**src/rtl/mode_sequencer.sv**
```systemverilog
`default_nettype none
// +----------------------------------------------------------------------------+
// | Module      : mode_sequencer                                               |
// | Description : Key-driven operating-mode selector with ack handshake,      |
// |               ack timeout, key lock and idle auto-return from settings.   |
// | Revision    : 1.0 - initial release                                       |
// +----------------------------------------------------------------------------+

module mode_sequencer #(
    parameter int NUM_MODES    = 6,
    parameter int MODE_W       = 4,
    parameter int DEFAULT_MODE = 0,
    parameter int SETTING_MODE = 5,
    parameter int NEXT_KEY     = 12,
    parameter int PREV_KEY     = 13,
    parameter int LOCK_KEY     = 15,
    parameter int ACK_TIMEOUT  = 1024,
    parameter int IDLE_TIMEOUT = 50_000_000
) (
    input  logic              clk,
    input  logic              rst_n,
    input  logic [15:0]       key_pulse,
    input  logic              mode_ack,
    output logic [MODE_W-1:0] current_mode,
    output logic [MODE_W-1:0] pending_mode,
    output logic              mode_req,
    output logic              mode_change,
    output logic              locked,
    output logic              ack_timeout
);

    localparam int c_ACK_W  = (ACK_TIMEOUT  > 1) ? $clog2(ACK_TIMEOUT)  : 1;
    localparam int c_IDLE_W = (IDLE_TIMEOUT > 1) ? $clog2(IDLE_TIMEOUT) : 1;

    localparam logic [c_ACK_W-1:0]  c_ACK_LAST  = c_ACK_W'(ACK_TIMEOUT - 1);
    localparam logic [c_IDLE_W-1:0] c_IDLE_LAST = c_IDLE_W'(IDLE_TIMEOUT - 1);
    localparam logic [MODE_W-1:0]   c_DEFAULT   = MODE_W'(DEFAULT_MODE);
    localparam logic [MODE_W-1:0]   c_SETTING   = MODE_W'(SETTING_MODE);
    localparam logic [MODE_W-1:0]   c_LAST_MODE = MODE_W'(NUM_MODES - 1);
    localparam logic [3:0]          c_NEXT_IDX  = 4'(NEXT_KEY);
    localparam logic [3:0]          c_PREV_IDX  = 4'(PREV_KEY);
    localparam logic [3:0]          c_LOCK_IDX  = 4'(LOCK_KEY);

    typedef enum logic [0:0] {
        ST_IDLE = 1'b0,
        ST_REQ  = 1'b1
    } state_t;

    state_t r_state;
    state_t w_state_nxt;

    logic [MODE_W-1:0]   r_current;
    logic [MODE_W-1:0]   r_pending;
    logic [MODE_W-1:0]   r_prev;
    logic                r_mode_req;
    logic                r_mode_change;
    logic                r_locked;
    logic                r_ack_timeout;
    logic [c_ACK_W-1:0]  r_ack_cnt;
    logic [c_IDLE_W-1:0] r_idle_cnt;

    logic                w_key_onehot;
    logic [3:0]          w_key_idx;
    logic                w_lock_hit;
    logic                w_key_valid;
    logic [MODE_W-1:0]   w_key_target;
    logic                w_idle_cond;
    logic                w_idle_fire;
    logic                w_start;
    logic [MODE_W-1:0]   w_start_target;
    logic                w_commit;
    logic                w_forced;

    // A press is only meaningful when exactly one key bit is set.
    always_comb begin
        w_key_onehot = (key_pulse != 16'd0) && ((key_pulse & (key_pulse - 16'd1)) == 16'd0);
        w_key_idx    = 4'd0;
        for (int i = 0; i < 16; i++) begin
            if (key_pulse[i]) begin
                w_key_idx = 4'(i);
            end
        end
        w_lock_hit = w_key_onehot && (w_key_idx == c_LOCK_IDX);
    end

    always_comb begin
        w_key_valid  = 1'b0;
        w_key_target = r_current;
        if (w_key_onehot && !r_locked) begin
            if (int'(w_key_idx) < NUM_MODES) begin
                w_key_valid  = 1'b1;
                w_key_target = MODE_W'(w_key_idx);
            end else if (w_key_idx == c_NEXT_IDX) begin
                w_key_valid  = 1'b1;
                w_key_target = (r_current == c_LAST_MODE) ? '0 : r_current + MODE_W'(1);
            end else if (w_key_idx == c_PREV_IDX) begin
                w_key_valid  = 1'b1;
                w_key_target = (r_current == '0) ? c_LAST_MODE : r_current - MODE_W'(1);
            end
        end
    end

    // Any key activity both blocks and restarts the auto-return count.
    assign w_idle_cond = (r_state == ST_IDLE) && (r_current == c_SETTING) && (key_pulse == 16'd0);
    assign w_idle_fire = w_idle_cond && (r_idle_cnt == c_IDLE_LAST);

    always_comb begin
        w_state_nxt    = r_state;
        w_start        = 1'b0;
        w_start_target = r_current;
        w_commit       = 1'b0;
        w_forced       = 1'b0;
        case (r_state)
            ST_IDLE: begin
                if (w_key_valid && (w_key_target != r_current)) begin
                    w_start        = 1'b1;
                    w_start_target = w_key_target;
                    w_state_nxt    = ST_REQ;
                end else if (w_idle_fire && (r_prev != r_current)) begin
                    w_start        = 1'b1;
                    w_start_target = r_prev;
                    w_state_nxt    = ST_REQ;
                end
            end
            ST_REQ: begin
                if (mode_ack) begin
                    w_commit    = 1'b1;
                    w_state_nxt = ST_IDLE;
                end else if (r_ack_cnt == c_ACK_LAST) begin
                    w_commit    = 1'b1;
                    w_forced    = 1'b1;
                    w_state_nxt = ST_IDLE;
                end
            end
            default: begin
                w_state_nxt = ST_IDLE;
            end
        endcase
    end

    always_ff @(posedge clk or negedge rst_n) begin
        if (!rst_n) begin
            r_state <= ST_IDLE;
        end else begin
            r_state <= w_state_nxt;
        end
    end

    always_ff @(posedge clk or negedge rst_n) begin
        if (!rst_n) begin
            r_current     <= c_DEFAULT;
            r_pending     <= c_DEFAULT;
            r_prev        <= c_DEFAULT;
            r_mode_req    <= 1'b0;
            r_mode_change <= 1'b0;
            r_locked      <= 1'b0;
            r_ack_timeout <= 1'b0;
            r_ack_cnt     <= '0;
            r_idle_cnt    <= '0;
        end else begin
            r_mode_change <= w_commit;
            r_ack_timeout <= w_forced;

            if (w_start) begin
                r_mode_req <= 1'b1;
                r_pending  <= w_start_target;
            end
            if (w_commit) begin
                r_mode_req <= 1'b0;
                r_current  <= r_pending;
                r_prev     <= r_current;
            end

            if (w_lock_hit) begin
                r_locked <= ~r_locked;
            end

            if (w_start || w_commit) begin
                r_ack_cnt <= '0;
            end else if (r_state == ST_REQ) begin
                r_ack_cnt <= r_ack_cnt + c_ACK_W'(1);
            end

            if (!w_idle_cond || w_idle_fire) begin
                r_idle_cnt <= '0;
            end else begin
                r_idle_cnt <= r_idle_cnt + c_IDLE_W'(1);
            end
        end
    end

    assign current_mode = r_current;
    assign pending_mode = r_pending;
    assign mode_req     = r_mode_req;
    assign mode_change  = r_mode_change;
    assign locked       = r_locked;
    assign ack_timeout  = r_ack_timeout;

endmodule

`default_nettype wire

```
**config.mk**
```make
export PLATFORM = ihp-sg13g2
export DESIGN_NAME = mode_sequencer
export DESIGN_NICKNAME = d
export VERILOG_FILES = /design/src/rtl/mode_sequencer.sv
export SDC_FILE = /design/constraint.sdc
export NUM_CORES = 1
export LEC_CHECK = 0
export BUFFER_PORTS_ARGS = -buffer_cell sg13g2_buf_2
export CORE_MARGIN = 20
export CORE_UTILIZATION = 55
export DETAILED_ROUTE_END_ITERATION = 16
export GPL_ROUTABILITY_DRIVEN = 1
export GPL_TIMING_DRIVEN = 0
export PLACE_DENSITY = 0.86
export REMOVE_ABC_BUFFERS = 1
export SLEW_MARGIN = 10
export SYNTH_ARGS = -nofsm -noshare
export SYNTH_HDL_FRONTEND = slang
export SYNTH_SLANG_ARGS = --single-unit
```
**constraint.sdc**
```tcl
create_clock -name clk -period 2.45 [get_ports clk]
set_input_delay 0.49 -clock clk [delete_from_list [all_inputs] [get_ports clk]]
set_output_delay 0.49 -clock clk [all_outputs]
set_load 0.01 [all_outputs]
```
**ihp-sg13g2_excerpts/config.mk**
```make
# Some lines of ihp-sg13g2/config.mk
# The design's config.mk overrides what is set with ?=.
export DONT_USE_CELLS += \
sg13g2_lgcp_1 \
sg13g2_sighold \
sg13g2_slgcp_1 \
sg13g2_dfrbp_2
export IO_PLACER_V ?= Metal2
export IO_PLACER_H ?= Metal3
export MIN_ROUTING_LAYER    ?= Metal2
export MAX_ROUTING_LAYER    ?= Metal5
```
**ihp-sg13g2_excerpts/tech.lef**
```lef
# Some lines of ihp-sg13g2/lef/sg13g2_tech.lef
LAYER Metal2
  TYPE ROUTING ;
  DIRECTION VERTICAL ;
  PITCH 0.48 ;
  WIDTH 0.20 ;
END Metal2
LAYER Metal3
  TYPE ROUTING ;
  DIRECTION HORIZONTAL ;
  PITCH 0.42 ;
  WIDTH 0.20 ;
END Metal3
LAYER Metal4
  TYPE ROUTING ;
  DIRECTION VERTICAL ;
  PITCH 0.48 ;
  WIDTH 0.20 ;
END Metal4
LAYER Metal5
  TYPE ROUTING ;
  DIRECTION HORIZONTAL ;
  PITCH 0.42 ;
  WIDTH 0.20 ;
END Metal5
# Some lines of ihp-sg13g2/lef/sg13g2_stdcell.lef
SITE CoreSite
  CLASS CORE ;
  SIZE 0.48 BY 3.78 ;
END CoreSite
```
**ihp-sg13g2_excerpts/setRC.tcl**
```tcl
# Some lines of ihp-sg13g2/setRC.tcl
# kohm/um and pF/um, for estimates until the routed wires are extracted.
set_layer_rc -layer Metal2 -resistance 2.53519E-03 -capacitance 1.69121E-04
set_layer_rc -layer Metal3 -resistance 1.54329E-03 -capacitance 1.82832E-04
set_layer_rc -layer Metal4 -resistance 6.31424E-04 -capacitance 1.66454E-04
set_layer_rc -layer Metal5 -resistance 6.84051E-04 -capacitance 8.57431E-05
set_wire_rc -signal -resistance 2.07259E-03 -capacitance 1.73072E-04
set_wire_rc -clock -resistance 2.48603E-03 -capacitance 1.44812E-04
```
**ihp-sg13g2_excerpts/cells.lib**
```liberty
/* Parts of the Liberty data used for synthesis and timing (excerpt, values as in the source). It
   holds, for a selection of cell families, the type with the most total area after synthesis of the
   first run. It also covers part of the worst setup path after synthesis of the first run. Delay
   tables are given for some arcs of that path, cut to the rows and columns near its slews and
   loads. Where several tables fit an arc's edges, the slowest sets its delay; tables that set no
   delay on this path are left out. The other tables are samples, cut to their first index points.
   Other cells, attributes and tables are omitted. */
/* ihp-sg13g2/lib/sg13g2_stdcell_typ_1p20V_25C.lib */
library (sg13g2_stdcell_typ_1p20V_25C) {
  delay_model : table_lookup;
  capacitive_load_unit (1,pf);
  leakage_power_unit : "1pW";
  time_unit : "1ns";
  voltage_unit : "1V";
  input_threshold_pct_fall : 50;
  input_threshold_pct_rise : 50;
  nom_temperature : 25;
  nom_voltage : 1.2;
  output_threshold_pct_fall : 50;
  output_threshold_pct_rise : 50;
  slew_lower_threshold_pct_fall : 20;
  slew_lower_threshold_pct_rise : 20;
  slew_upper_threshold_pct_fall : 80;
  slew_upper_threshold_pct_rise : 80;
  operating_conditions (sg13g2_stdcell_typ_1p20V_25C) {
    process : 1;
    temperature : 25;
    voltage : 1.2;
  }
  lu_table_template (TIMING_DELAY_7x7ds1) {
    variable_1 : input_net_transition;
    variable_2 : total_output_net_capacitance;
  }
  power_lut_template (passive_POWER_7x1ds1) {
    variable_1 : input_transition_time;
  }
  cell (sg13g2_a21o_2) {
    area : 14.5152;
    pin (X) {
      direction : "output";
      function : "((A1*A2)+B1)";
      max_capacitance : 0.6;
      timing () {
        related_pin : "A2";
        timing_sense : positive_unate;
        timing_type : combinational;
        when : "!B1";
        cell_rise (TIMING_DELAY_7x7ds1) {
          index_1 ("0.0186, 0.0966, 0.174");
          index_2 ("0.001, 0.0468");
          values ( \
            "0.0900747, 0.167416", \
            "0.124156, 0.202096", \
            "0.149722, 0.229063" \
          );
        }
      }
    }
    pin (A1) {
      direction : "input";
      capacitance : 0.00289873;
    }
    pin (A2) {
      direction : "input";
      capacitance : 0.00289238;
    }
    pin (B1) {
      direction : "input";
      capacitance : 0.00274853;
    }
  }
  cell (sg13g2_a221oi_1) {
    area : 14.5152;
    pin (Y) {
      direction : "output";
      function : "!((A1*A2)+(B1*B2)+C1)";
      max_capacitance : 0.3;
      timing () {
        related_pin : "C1";
        timing_sense : negative_unate;
        timing_type : combinational;
        when : "(!A1 * !A2 * B1 * !B2)";
        cell_rise (TIMING_DELAY_7x7ds1) {
          index_1 ("0.0186, 0.0966");
          index_2 ("0.001, 0.0234");
          values ( \
            "0.0608354, 0.227885", \
            "0.0892334, 0.26018" \
          );
        }
      }
    }
    pin (A1) {
      direction : "input";
      capacitance : 0.00296655;
    }
    pin (A2) {
      direction : "input";
      capacitance : 0.00300247;
    }
    pin (B1) {
      direction : "input";
      capacitance : 0.00292453;
    }
    pin (B2) {
      direction : "input";
      capacitance : 0.00302059;
    }
    pin (C1) {
      direction : "input";
      capacitance : 0.0028559;
    }
  }
  cell (sg13g2_and2_1) {
    area : 9.072;
    pin (X) {
      direction : "output";
      function : "(A*B)";
      max_capacitance : 0.3;
      timing () {
        related_pin : "B";
        timing_sense : positive_unate;
        timing_type : combinational;
        cell_rise (TIMING_DELAY_7x7ds1) {
          index_1 ("0.0966, 0.174, 0.3294");
          index_2 ("0.001, 0.0234");
          values ( \
            "0.101782, 0.171414", \
            "0.12286, 0.19369", \
            "0.153264, 0.226618" \
          );
        }
      }
    }
    pin (A) {
      direction : "input";
      capacitance : 0.00254256;
    }
    pin (B) {
      direction : "input";
      capacitance : 0.00253612;
    }
  }
  cell (sg13g2_dfrbpq_1) {
    area : 48.9888;
    cell_leakage_power : 510.516;
    pin (Q) {
      direction : "output";
      function : "IQ";
      max_capacitance : 0.3;
    }
    pin (CLK) {
      direction : "input";
      capacitance : 0.00276968;
      internal_power () {
        rise_power (passive_POWER_7x1ds1) {
          index_1 ("0.0186, 0.0966");
          values ( \
            "0.0110468, 0.0106605" \
          );
        }
      }
    }
    pin (D) {
      direction : "input";
      capacitance : 0.00141962;
    }
    pin (RESET_B) {
      direction : "input";
      capacitance : 0.00508666;
    }
    ff (IQ,IQN) {
      clear : "RESET_B'";
      clocked_on : "CLK";
      next_state : "D";
    }
  }
  cell (sg13g2_nand2_1) {
    area : 7.2576;
    cell_leakage_power : 81.2456;
    pin (Y) {
      direction : "output";
      function : "!(A*B)";
      max_capacitance : 0.3;
    }
    pin (A) {
      direction : "input";
      capacitance : 0.00288593;
    }
    pin (B) {
      direction : "input";
      capacitance : 0.00297812;
    }
  }
  cell (sg13g2_nand3b_1) {
    area : 12.7008;
    pin (Y) {
      direction : "output";
      function : "!(!A_N*B*C)";
      max_capacitance : 0.3;
      timing () {
        related_pin : "C";
        timing_sense : negative_unate;
        timing_type : combinational;
        cell_fall (TIMING_DELAY_7x7ds1) {
          index_1 ("0.0186, 0.0966");
          index_2 ("0.001, 0.0234, 0.039");
          values ( \
            "0.0602347, 0.196311, 0.289526", \
            "0.0852217, 0.226951, 0.320666" \
          );
        }
      }
    }
    pin (A_N) {
      direction : "input";
      capacitance : 0.00222256;
    }
    pin (B) {
      direction : "input";
      capacitance : 0.00297309;
    }
    pin (C) {
      direction : "input";
      capacitance : 0.00298984;
    }
  }
  cell (sg13g2_nor2_1) {
    area : 7.2576;
    cell_leakage_power : 82.9235;
    pin (Y) {
      direction : "output";
      function : "!(A+B)";
      max_capacitance : 0.3;
    }
    pin (A) {
      direction : "input";
      capacitance : 0.00304068;
    }
    pin (B) {
      direction : "input";
      capacitance : 0.00291906;
    }
  }
  cell (sg13g2_nor4_2) {
    area : 21.7728;
    pin (Y) {
      direction : "output";
      function : "!(A+B+C+D)";
      max_capacitance : 0.6;
      timing () {
        related_pin : "A";
        timing_sense : negative_unate;
        timing_type : combinational;
        cell_rise (TIMING_DELAY_7x7ds1) {
          index_1 ("0.0186, 0.0966, 0.174");
          index_2 ("0.001, 0.0468, 0.078");
          values ( \
            "0.111204, 0.386114, 0.570494", \
            "0.13666, 0.41212, 0.597162", \
            "0.153314, 0.431654, 0.616906" \
          );
        }
      }
    }
    pin (A) {
      direction : "input";
      capacitance : 0.00575888;
    }
    pin (B) {
      direction : "input";
      capacitance : 0.00571716;
    }
    pin (C) {
      direction : "input";
      capacitance : 0.00567206;
    }
    pin (D) {
      direction : "input";
      capacitance : 0.00553397;
    }
  }
  cell (sg13g2_xor2_1) {
    area : 14.5152;
    cell_leakage_power : 184.817;
    pin (X) {
      direction : "output";
      function : "(A^B)";
      max_capacitance : 0.3;
    }
    pin (A) {
      direction : "input";
      capacitance : 0.00574527;
    }
    pin (B) {
      direction : "input";
      capacitance : 0.00513561;
    }
  }
}
```
# Word-level counts from Yosys, hierarchy flattened
# Index checks and enable logic that the tools add are counted.
dict set report word_totals {
  ff_bits 53
  input_bits 19
  out_inout_bits 12
  wordCells 89
}
dict set report op_classes {
  addsub 5
  magnitude_cmp 1
  n_eq_ne 8
  n_mux 44
  bitwise 3
  n_reduce_logical 18
}
# operator count
set ops {}
lappend ops {{$mux 4} 20}
lappend ops {{$logic_not 16->1} 2}
lappend ops {{$add 26x1->26 const B} 1}
lappend ops {{$eq 26x26->1 const B} 1}
lappend ops {{$mux 26} 1}
lappend ops {{$mux 10} 2}
lappend ops {{$mux 1} 17}
lappend ops {{$and 16x16->16} 1}
lappend ops {{$reduce_bool 16->1} 1}
lappend ops {{$sub 16x1->16 const B} 1}
lappend ops {{$eq 4x4->1 const B} 3}
lappend ops {{$add 10x1->10 const B} 1}
lappend ops {{$eq 10x10->1 const B} 1}
lappend ops {{$logic_and 1x1->1} 8}
lappend ops {{$ne 4x4->1} 2}
lappend ops {{$add 4x1->4 const B} 1}
lappend ops {{$eq 4x3->1 const B} 1}
lappend ops {{$logic_not 4->1} 1}
lappend ops {{$lt 4x3->1 const B} 1}
lappend ops {{$mux 2} 2}
lappend ops {{$reduce_bool 2->1} 2}
lappend ops {{$sub 4x1->4 const B} 1}
lappend ops {{$mux 3} 1}
lappend ops {{$logic_not 1->1} 2}
lappend ops {{other kinds (3)} 5}

# Logic depth before layout (Yosys ltp)
# Gate-level depths: netlist of the first run.
dict set report logic_depth {
  depth_word 26
  mapped_depth 9
  ltp_nobuf 8
}

# Least setup slack after synthesis of the first run
# No wires, ideal clock.
dict set report synth_path {
  kind {input to register}
  start {input port key_pulse[4]}
  end {register r_pending[0], in the netlist pending_mode[0]}
  setup_ps 138
  arrival_time_ps 1689
  setup_slack_ps 623
  cell_stages 8
  n_path_buf 0
  path_cell_list {nor4_2 and2_1 nand3_1 nor4_2 a21o_2 nand3b_1 nor2b_1 a221oi_1}
}
dict set report synth_between {
  elab_chain_len 21
}
# element line
set synth_lines {}
lappend synth_lines {{from (decl)} 22} ;# input logic [15:0] key_pulse,
lappend synth_lines {{$mux 3} 79} ;# if (key_pulse[i]) begin
lappend synth_lines {{$mux 4 (11 in series)} 79}
lappend synth_lines {{$eq 4x4->1} 96} ;# end else if (w_key_idx == c_PREV_IDX) begin
lappend synth_lines {{$mux 4} 96}
lappend synth_lines {{$mux 4} 93} ;# end else if (w_key_idx == c_NEXT_IDX) begin
lappend synth_lines {{$mux 4} 90} ;# if (int'(w_key_idx) < NUM_MODES) begin
lappend synth_lines {{$mux 4} 89} ;# if (w_key_onehot && !r_locked) begin
lappend synth_lines {{$ne 4x4->1} 115} ;# if (w_key_valid && (w_key_target != r_current)) begin
lappend synth_lines {{$logic_and 1x1->1} 115}
lappend synth_lines {{$mux 4 / $mux 1 (equally long branches)} 115}
lappend synth_lines {{$mux 4 / $mux 1 (equally long branches)} 113} ;# case (r_state)
lappend synth_lines {{to (signal assigned)} 152} ;# r_pending <= c_DEFAULT;
lappend synth_lines {{to (signal assigned)} 166} ;# r_pending <= w_start_target;
lappend synth_lines {{to (decl)} 53} ;# logic [MODE_W-1:0] r_pending;
# Parallel ways exist; a longest one is shown, timed or not.
# A chain may end at the register's enable or synchronous reset.

# Final worst setup path of the first run
dict set report layout_path {
  start {input port key_pulse[8]}
  end {register r_pending[1], in the netlist pending_mode[1]}
}
dict set report layout_between {
  elab_chain_len 17
}
# element line
set layout_lines {}
lappend layout_lines {{$mux 4 (8 in series)} 79}
lappend layout_lines {{$eq 4x4->1} 96}
lappend layout_lines {{$mux 4} 96}
lappend layout_lines {{$mux 4} 93}
lappend layout_lines {{$mux 4} 90}
lappend layout_lines {{$mux 4} 89}
lappend layout_lines {{$ne 4x4->1} 115}
lappend layout_lines {{$logic_and 1x1->1} 115}
lappend layout_lines {{$mux 4 / $mux 1 (equally long branches)} 115}
lappend layout_lines {{$mux 4 / $mux 1 (equally long branches)} 113}
# Parallel ways exist; a longest one is shown, timed or not.

# Use of the excerpt's cells after synthesis of the first run
# lib_cell count area_um2
set synth_cells_by_type {}
lappend synth_cells_by_type {dfrbpq_1 53 2596.4}
lappend synth_cells_by_type {nor2_1 50 362.9}
lappend synth_cells_by_type {xor2_1 20 290.3}
lappend synth_cells_by_type {nand2_1 33 239.5}
lappend synth_cells_by_type {nor4_2 5 108.9}
lappend synth_cells_by_type {a221oi_1 4 58.1}
lappend synth_cells_by_type {nand3b_1 4 50.8}
lappend synth_cells_by_type {and2_1 5 45.4}
lappend synth_cells_by_type {a21o_2 1 14.5}
lappend synth_cells_by_type {{types not in the excerpt (22)} 182 1823.3}
lappend synth_cells_by_type {{all cells} 357 5590.0}

# Slew, load and delay along the worst setup path after synthesis of the first run
# No wires, ideal clock.
dict set report synth_launch {
  kind {input to register}
  port_arrival_ns 0.4900
}
# lib_cell pins edges input_slew_ns fanout load_pF cell_delay_ns
set synth_path_arcs {}
lappend synth_path_arcs {nor4_2 A->Y fall->rise 0.0000 7 0.0216 0.2289}
lappend synth_path_arcs {and2_1 B->X rise->rise 0.2387 2 0.0062 0.1522}
lappend synth_path_arcs {nand3_1 B->Y rise->fall 0.0459 5 0.0174 0.1640}
lappend synth_path_arcs {nor4_2 A->Y fall->rise 0.1678 2 0.0060 0.1824}
lappend synth_path_arcs {a21o_2 A2->X rise->rise 0.1365 3 0.0124 0.1569}
lappend synth_path_arcs {nand3b_1 C->Y rise->fall 0.0449 5 0.0127 0.1406}
lappend synth_path_arcs {nor2b_1 B_N->Y fall->fall 0.1344 1 0.0028 0.1069}
lappend synth_path_arcs {a221oi_1 C1->Y fall->rise 0.0272 1 0.0014 0.0670}
dict set report synth_path_end {
  arrival_time_ns 1.6889
  required_time_ns 2.3116
  setup_slack_ns 0.6227
}

==> impl_metrics.yaml, run 1 <==
clock_tree:
  hold_buffers: 0
  htree_levels: 3
  cts_root_buffer: "buf_4"
  cts_sinks: 53
  cts_tree: "done"
  cts_resized: 0
  cts_made_buffers: 9
  cts.clk_slew.worst_paths_ps: 50
  clock_path_buffers: 2
  post-cts-setup-buffer-count: 0
  clock_latency_ps: 230
placed_design:
  gp_congestion: 0.498
  place_area_sq_um: 5950
  hpwl_mm: 7.78
  port_buffers: 30
final_layout:
  area_growth_pct: 9.12
  final_util_pct: 64.3
  n_antenna_cell: 0
  finalInstanceArea_sq_um: 6100
  finalNetCount: 430
  drive_gt1_share_pct: 11.7
timing:
  period_share_pct: 84.1
  maxSlewHeadroom_pct: 87.3
  clock_skew_ps: 3.01
  setup_viol: 0
  hold_viol_final: 0
  worst_slew_pin_slew_ps: 320
  timing.setup.tns_ps: 0
  drv_slew: 0
  drv_fanout: 0
  min_period_ps: 2060
  rsz0062_at_grt: "false"
  max_freq_ghz: 0.485
  holdWs_ps: 315
synthesis:
  synth_top_area_cell: "dfrbpq_1"
  seq_area_frac_synth_pct: 46.4
  synth_top_area_share_pct: 46.4
  synth-simple-area-share_pct: 29.1
  ys_top_cells_by_area: "dfrbpq_1 46%, nor2_1 6.5%, xor2_1 5.2%"
  ys.flop_type: "dfrbpq_1"
  synth-compound-area-share_pct: 9.86
  synth_comb_area_leader: "simple AND/OR/NAND/NOR gates"
  ys_seq_elements: 53
  syn_inst: 357
  synth_mux_area_share_pct: 2.27
  ys_types: 31
  syn_area_per_cell_sq_um: 15.7
  synthXorXnorAreaFrac_pct: 9.09
  netlist_area_sq_um: 5590
  ys_warn_count: 1
setup_path:
  cp_max_fo: 8
  arrival_ps: 2140
  required_ps: 2530
  crit_path_end_kind: "flip-flop"
  start_kind: "input port"
  critPathKind: "input port to flip-flop"
routing:
  vias_per_cell: 6.56
  routed_wl_mm: 9.86
  drc: 0
  vias: 2704
  first_iter_violations: 228
  drt_first_pass_iters: 4
  ant_nets: 0
  wl_per_cell_microns: 23.9
grt:
  antenna_found_initial: 0
  grt-ovfl-total: 0
  first_global_vias: 2692
  grt_usage_pct: 7.09
  grt_max_degree: 9
  grt_pass1_wl_mm: 16.3
power:
  p_switching_w: 0.000212
  power_density_nw_per_um2: 251
  pwr-share-comb_pct: 3.8
  power.internal_w: 0.00132
  clock_power_share_pct: 20.4
  p_leak_nw: 232
  p_seq_share_pct: 75.8
  ir_drop_v: 0.00196
  switching_share_pct: 13.8
  p_total_w: 0.00153
outcome:
  status: "completed"
worst_hold_path:
  hold_path_class: "flip-flop to flip-flop"
floorplan:
  rows: 25
  die_h_microns: 141
  ios: 31
  start_util_pct: 59.0
  taps: 0
  fp.coreArea_sq_um: 9480
  die_w_microns: 141
  dieArea_sq_um: 19800
flow_run:
  max_cap_viol_count: 0
-- layer usage --
layer | part of all wire (%) | wire [microns] | global-route usage, %
Metal2 | 55 | 5470 | 19.4
Metal3 | 41 | 4000 | 9.96
Metal4 | 4.0 | 392 | 0.261
Metal5 | 0 | 0 | 0
-- area by class of cell --
| cell class | instances | area (sq um) |
|---|---|---|
| fillers | 506 | 3380 |
| clock inverters | 3 | 16.3 |
| clock buffers | 9 | 131 |
| multi-input cells | 275 | 2810 |
| repair buffers | 53 | 439 |
| flip-flops and latches | 53 | 2600 |
| inverters | 19 | 103 |
-- synth_stat cells, types with 7 or more instances --
master / n
nand2b_1: 9
nor3_1: 9
o21ai_1: 26
xnor2_1: 15
nand3_1: 15
dfrbpq_1: 53
buf_1: 8
or2_1: 7
nor2_1: 50
xor2_1: 20
mux2_1: 7
a21oi_1: 19
nand2_1: 33
nand4_1: 16
inv_1: 19
-- power by group through the flow --
stage	Clock, W	Combinational [W]	Sequential (W)
detailed placement	0	0.0000583	0.00118
CTS	0.000319	0.0000584	0.00116
global route	0.000347	0.0000657	0.00116
floorplan	0	0.0000213	0.00118
global placement	0	0.0000526	0.00118
finish	0.000312	0.0000584	0.00116
-- placed cells by master, fill, tap and decap left out --
cell / synthesis / layout
xnor2_1: 15 / 15
nand2b_1: 9 / 9
buf_4: 0 / 9
and3_1: 2 / 2
nand2_1: 33 / 33
and2_1: 5 / 5
nand3b_1: 4 / 4
or2_1: 7 / 7
a21o_2: 1 / 1
inv_1: 19 / 22
a21oi_2: 1 / 1
a22oi_1: 4 / 4
and2_2: 1 / 1
a21o_1: 1 / 1
nor2b_1: 6 / 6
nand4_1: 16 / 16
or2_2: 1 / 1
or4_1: 2 / 2
xor2_1: 20 / 20
nor3_1: 9 / 9
nand3_1: 15 / 15
buf_2: 2 / 30
and4_1: 6 / 6
dfrbpq_1: 53 / 53
o21ai_1: 26 / 26
nor2_1: 50 / 50
buf_1: 8 / 23
nor4_2: 5 / 5
mux2_1: 7 / 7
a221oi_1: 4 / 4
a21oi_1: 19 / 19
nor4_1: 6 / 6
-- worst max-delay path, cell delays in order --
cell and delay [ps]:
buf_2 90, nor4_1 310, and2_2 210, nand3_1 190, nor4_2 220, a21o_2 180, nand3b_1 200, nor2b_1 130
a221oi_1 110
-- path summary, 6_finish.rpt --
kind	cells past startpoint	slack, ps	start	endpoint
worst min-delay path	2	310	mode_req	mode_req
worst max register to register	10	450	current_mode[2]	pending_mode[1]
worst min register to register	2	310	mode_req	mode_req
min in group asynchronous	3	690	rst_n	r_prev[0]
max in group asynchronous	5	1210	rst_n	r_state
worst max-delay path	9	390	key_pulse[8]	pending_mode[1]
-- stage by stage --
stage	worst slack, ps	cells
after detailed placement	177	400
after global routing	212	412
final	389	412
after global placement	238	377
after floorplan	623	347
after CTS	389	412
-- state kept, by name (all words and copies together) (netlist names) --
signal        count
pending_mode      4
r_state           1
mode_change       1
r_prev            4
current_mode      4
ack_timeout       1
r_ack_cnt        10
locked            1
r_idle_cnt       26
mode_req          1
-- kinds of logic (layout without fill, tap and decap cells) --
group | Yosys count | in the layout
buf+inv | 29 | 84
flops | 53 | 53
compound gates | 56 | 56
xor+xnor | 35 | 35
mux | 7 | 7
simple gates | 177 | 177
Power figures use the tool's default switching activity.
==> inputs of run 2 (changes only) <==
- ABC_AREA: unset -> 1
- PLACE_DENSITY: 0.86 -> 0.85
- clock period: 2.45 -> 2.1 ns (I/O delays scaled with it)
==> impl_metrics.yaml, run 2 <==
setup_path:
  crit_path_end_kind: "flip-flop"
  critPathBufInv: 3
  critPathKind: "input port to flip-flop"
  path_cells: "buf_16 > nor2_2 > nand2_2 > nor2_2 > a21o_1 > nand3_1 > nor3_2 > nand4_1 > nand2_1 > nand2_2 > a21oi_2 > nand2_2 > nor2b_2 > buf_8 > nor2_2 > inv_2 > nand2_2 > nand2_2"
  cp_max_fo: 8
  cp_common_cell: "nand2_2"
  start_kind: "input port"
  arrival_ps: 2190
  cp_top_family: "simple AND/OR/NAND/NOR gates"
  critical_path.max_stage_delay_ps: 180
  worst_path_max_delay_cell: "nand3_1"
  required_ps: 2220
synthesis:
  seq_area_frac_synth_pct: 44.2
  ys_top_cells_by_area: "dfrbpq_1 44%, nand2_1 13%, nor2_1 7.8%"
  synth_top_area_cell: "dfrbpq_1"
  ys_seq_elements: 53
  synth_top_area_share_pct: 44.2
  syn_inst: 453
  netlist_area_sq_um: 5880
  syn_area_per_cell_sq_um: 13.0
  ys_top_cells_by_count: "104 x nand2_1, 63 x nor2_1, 60 x inv_1, 53 x dfrbpq_1, 36 x nand3_1"
  ys_types: 26
  ys.flop_type: "dfrbpq_1"
  ys_warn_count: 1
  yosysMostFrequentCell: "nand2_1"
placed_design:
  dp_cells: 500
  hpwl_mm: 8.48
  pre_cts_slack_ps: -603
  port_buffers: 30
  gp_congestion: 0.461
routing:
  routed_wl_mm: 11.5
  wl_metal4_microns: 570
  drc: 0
  ant_nets: 0
  drt_first_pass_iters: 4
  first_iter_violations: 206
  wl_metal3_mm: 4.52
  wl_per_cell_microns: 21.2
  vias: 3240
  vias_per_cell: 5.96
  wl_metal2_mm: 6.42
timing:
  min_period_ps: 2070
  setup_ws_ps: 26.7
  maxSlewHeadroom_pct: 89.3
  clock_skew_ps: 7.58
  drv_slew: 0
  period_share_pct: 98.7
  setup_viol: 0
  max_freq_ghz: 0.482
  drv_fanout: 0
  rsz0062_at_grt: "true"
  hold_viol_final: 0
  worst_slew_pin_slew_ps: 268
clock_tree:
  htree_levels: 3
  cts_root_buffer: "buf_4"
  cts_made_buffers: 9
  clock_path_buffers: 2
  cts_tree: "done"
  cts.clk_slew.worst_paths_ps: 50
  cts_sinks: 53
  hold_buffers: 0
  clock_latency_ps: 230
floorplan:
  ios: 31
  die_w_microns: 143
  start_util_pct: 58.0
  taps: 0
  fp.coreArea_sq_um: 10100
  dieArea_sq_um: 20600
  rows: 26
  die_h_microns: 143
power:
  p_leak_nw: 233
  p_switching_w: 0.000873
  clock_power_share_pct: 12.5
  pwr-share-comb_pct: 31.4
  ir_drop_v: 0.00588
  power.internal_w: 0.00213
  switching_share_pct: 29.0
  p_seq_share_pct: 56.1
  p_total_w: 0.00300
  power_density_nw_per_um2: 434
final_layout:
  final_cell_mix: "93 x nand2_1, 61 x inv_1, 53 x nor2_1"
  fin_cells: 544
  n_antenna_cell: 0
  nFillCells: 519
  top_regs: "r_idle_cnt (26), r_ack_cnt (10)"
  top_register: "r_idle_cnt"
  finalNetCount: 562
  final_common_cell: "nand2_1"
  drive_gt1_share_pct: 16.5
  area_growth_pct: 17.8
  largest_reg_flops: 26
grt:
  grt-ovfl-total: 0
  first_global_vias: 3073
  antenna_found_initial: 0
  grt_max_degree: 9
  grt_usage_pct: 7.65
  grt_pass1_wl_mm: 18.0
flow_run:
  max_cap_viol_count: 0
worst_hold_path:
  hold_path_class: "flip-flop to flip-flop"
outcome:
  status: "completed"
[run 2: kinds of logic after synthesis]
| logic type | after synthesis | synth area share, % |
|---|---|---|
| flops | 53 | 44.2 |
| xor+xnor | 14 | 3.46 |
| simple gates | 279 | 39.4 |
| compound gates | 41 | 6.54 |
| buf+inv | 66 | 6.42 |
[run 2: path summary, 6_finish.rpt]
path / from / to / slack (ps) / cells after the start
worst min-delay path: r_idle_cnt[0] / r_idle_cnt[0] / 280 / 1
worst max register to register: r_idle_cnt[0] / r_idle_cnt[25] / 80 / 15
worst max-delay path: key_pulse[5] / pending_mode[1] / 30 / 18
min in group asynchronous: rst_n / r_idle_cnt[3] / 530 / 2
worst min register to register: r_idle_cnt[0] / r_idle_cnt[0] / 280 / 1
max in group asynchronous: rst_n / current_mode[2] / 1250 / 3
[run 2: area by class of cell]
cell class | instances | area, sq um | area share (%)
clock buffer | 9 | 131 | 1.89
clock inverter | 3 | 16.3 | 0.236
inverter | 60 | 330 | 4.77
multi-input combinational | 334 | 3020 | 43.6
sequential | 53 | 2600 | 37.5
timing repair buffer | 85 | 833 | 12.0
[run 2: metal layers]
layer / part of all wire [%] / track usage (%)
Metal2: 56 / 20.6
Metal3: 39 / 11.0
Metal4: 4.9 / 0.276
Metal5: 0.27 / 0
[run 2: power groups by stage]
| stage | sequential [W] | clock (W) | combinational (W) |
|---|---|---|---|
| final | 0.00169 | 0.000376 | 0.000943 |
| after global routing | 0.00170 | 0.000420 | 0.00104 |
| after CTS | 0.00168 | 0.000381 | 0.000834 |
| after detailed placement | 0.00170 | 0 | 0.000782 |
| after global placement | 0.00171 | 0 | 0.000687 |
| after floorplan | 0.00170 | 0 | 0.000480 |
[run 2: what timing repair did]
action                     4_1_cts  5_1_grt
gates resized for setup         12       34
setup endpoints to repair       27       26
setup buffers                   11       22
pin swaps                        7       21
[run 2: through the flow]
stage	utilization (%)	TNS, ps	cell area, sq um	hold slack, ps
after floorplan	-	-166	5830	258
after global placement	60.1	-6410	6100	271
after detailed placement	61.8	-9820	6270	279
after CTS	64.6	0	6550	293
after global routing	68.3	-1240	6930	292
final	68.3	0	6930	279
==> inputs of run 3 (changes only) <==
- REMOVE_ABC_BUFFERS: 1 -> unset
==> impl_metrics.yaml, run 3 (synthesis results as in run 2) <==
timing:
  setup_viol: 12
  period_share_pct: 103
  hold_viol_final: 0
  holdWs_ps: 272
  drv_slew: 0
  clock_skew_ps: 12.6
  setup_ws_ps: -70.7
  drv_fanout: 0
  min_period_ps: 2170
  maxSlewHeadroom_pct: 90.7
  worst_slew_pin_slew_ps: 234
  timing.setup.tns_ps: -532
  max_freq_ghz: 0.461
  rsz0062_at_grt: "true"
final_layout:
  largest_reg_flops: 26
  fin_cells: 564
  final_cell_mix: "92 x nand2_1, 62 x buf_1, 59 x inv_1"
  drive_gt1_share_pct: 18.8
  area_growth_pct: 21.8
  top_register: "r_idle_cnt"
  top_regs: "r_idle_cnt (26), r_ack_cnt (10)"
  finalNetCount: 582
  nFillCells: 477
  final_util_pct: 70.6
  n_antenna_cell: 0
  final_common_cell: "nand2_1"
synthesis:
  syn_nets: 472
grt:
  first_global_vias: 3185
  grt_max_degree: 9
  grt_usage_pct: 7.83
  busiest_layer: "Metal2"
  metal2_usage_pct: 21.2
  grt_pass1_wl_mm: 18.5
  grt-ovfl-total: 0
  grtUsagemetal3_pct: 11.0
  antenna_found_initial: 0
  grt_use_metal4_pct: 0.391
routing:
  ant_nets: 0
  drt_first_pass_iters: 5
  wl_metal2_mm: 6.80
  wl_metal4_mm: 1.07
  vias_per_cell: 6.16
  routed_wl_mm: 12.6
  first_iter_violations: 253
  vias: 3475
  wl_metal3_mm: 4.69
  drc: 0
  wl_per_cell_microns: 22.3
setup_path:
  critPathKind: "input port to flip-flop"
  start_kind: "input port"
  crit_path_end_kind: "flip-flop"
  arrival_ps: 2290
  required_ps: 2220
  cp_max_fo: 8
outcome:
  status: "finished with violations"
  violations: "negative setup slack"
floorplan:
  dieArea_sq_um: 20600
  die_w_microns: 143
  start_util_pct: 58.0
  taps: 0
  die_h_microns: 143
  rows: 26
  fp.coreArea_sq_um: 10100
  ios: 31
clock_tree:
  cts_made_buffers: 9
  hold_buffers: 0
  clock_latency_ps: 240
  cts.clk_slew.worst_paths_ps: 50
  cts_root_buffer: "buf_4"
  cts_tree: "done"
  htree_levels: 3
  cts_sinks: 53
  clock_path_buffers: 2
worst_hold_path:
  hold_path_class: "flip-flop to flip-flop"
placed_design:
  hpwl_mm: 8.35
  port_buffers: 30
  dp_cells: 500
  gp_congestion: 0.461
flow_run:
  max_cap_viol_count: 0
power:
  power_density_nw_per_um2: 435
  ir_drop_v: 0.00472
  p_leak_nw: 228
==> run 3: metal layers <==
metal / up-vias / share of wire [%]
Metal3: 181 / 37
Metal2: 1568 / 54
Metal4: 2 / 8.5
Metal5: - / 0.072
Metal1: 1724 / -
==> run 3: cell type report <==
| class | instances | area [sq um] | share of cell area (%) |
|---|---|---|---|
| multi-input cells | 334 | 3040 | 42.5 |
| flip-flops and latches | 53 | 2600 | 36.3 |
| repair buffers | 99 | 974 | 13.6 |
| inverters | 60 | 334 | 4.66 |
| clock buffers | 9 | 131 | 1.82 |
| plain buffers | 6 | 59.9 | 0.836 |
| clock inverters | 3 | 16.3 | 0.228 |
==> run 3: metrics by stage <==
step	power, W	worst slack, ps	instance area [sq um]
after floorplan	0.00221	5.94	5880
after global placement	0.00244	-383	6160
after detailed placement	0.00249	-692	6280
after CTS	0.00293	-1.82	6690
after global routing	0.00326	-129	7160
final	0.00311	-70.7	7160
==> run 3: path summary, 6_finish.rpt <==
check | to | depth (start not counted) | startpoint | slack (ps)
worst max-delay path | r_ack_cnt[3] | 21 | key_pulse[1] | -70
worst min-delay path | r_idle_cnt[0] | 1 | r_idle_cnt[0] | 270
worst max register to register | r_ack_cnt[3] | 21 | current_mode[1] | 120
worst min register to register | r_idle_cnt[0] | 1 | r_idle_cnt[0] | 270
max in group asynchronous | mode_change | 4 | rst_n | 930
min in group asynchronous | r_idle_cnt[8] | 2 | rst_n | 500
==> run 3: what timing repair did <==
| item | in CTS | in global routing |
|---|---|---|
| pin swaps | 16 | 37 |
| resized for setup | 20 | 40 |
| setup buffers | 25 | 29 |
| setup endpoints to repair | 26 | 35 |
==> run 3: where the power goes <==
part / internal (W) / switching [W] / total (W)
Sequential: 0.00158 / 0.000103 / 0.00168
Clock: 0.000163 / 0.000221 / 0.000384
Combinational: 0.000464 / 0.000587 / 0.00105
Total: 0.00220 / 0.000910 / 0.00311
==> run 3: worst max-delay path: stages <==
cell and delay, ps:
buf_2 70, nor2_2 110, buf_1 110, or2_1 80
nand3_1 160, nor3_2 120, nand2_2 90, nor3_2 130
nand4_1 120, buf_2 110, nand2_2 50, nand2_2 70
a21oi_2 90, nand2_2 70, nor2b_2 80, buf_8 90
buf_16 60, nand2_2 60, buf_8 100, nand3_1 40
nand2_1 60
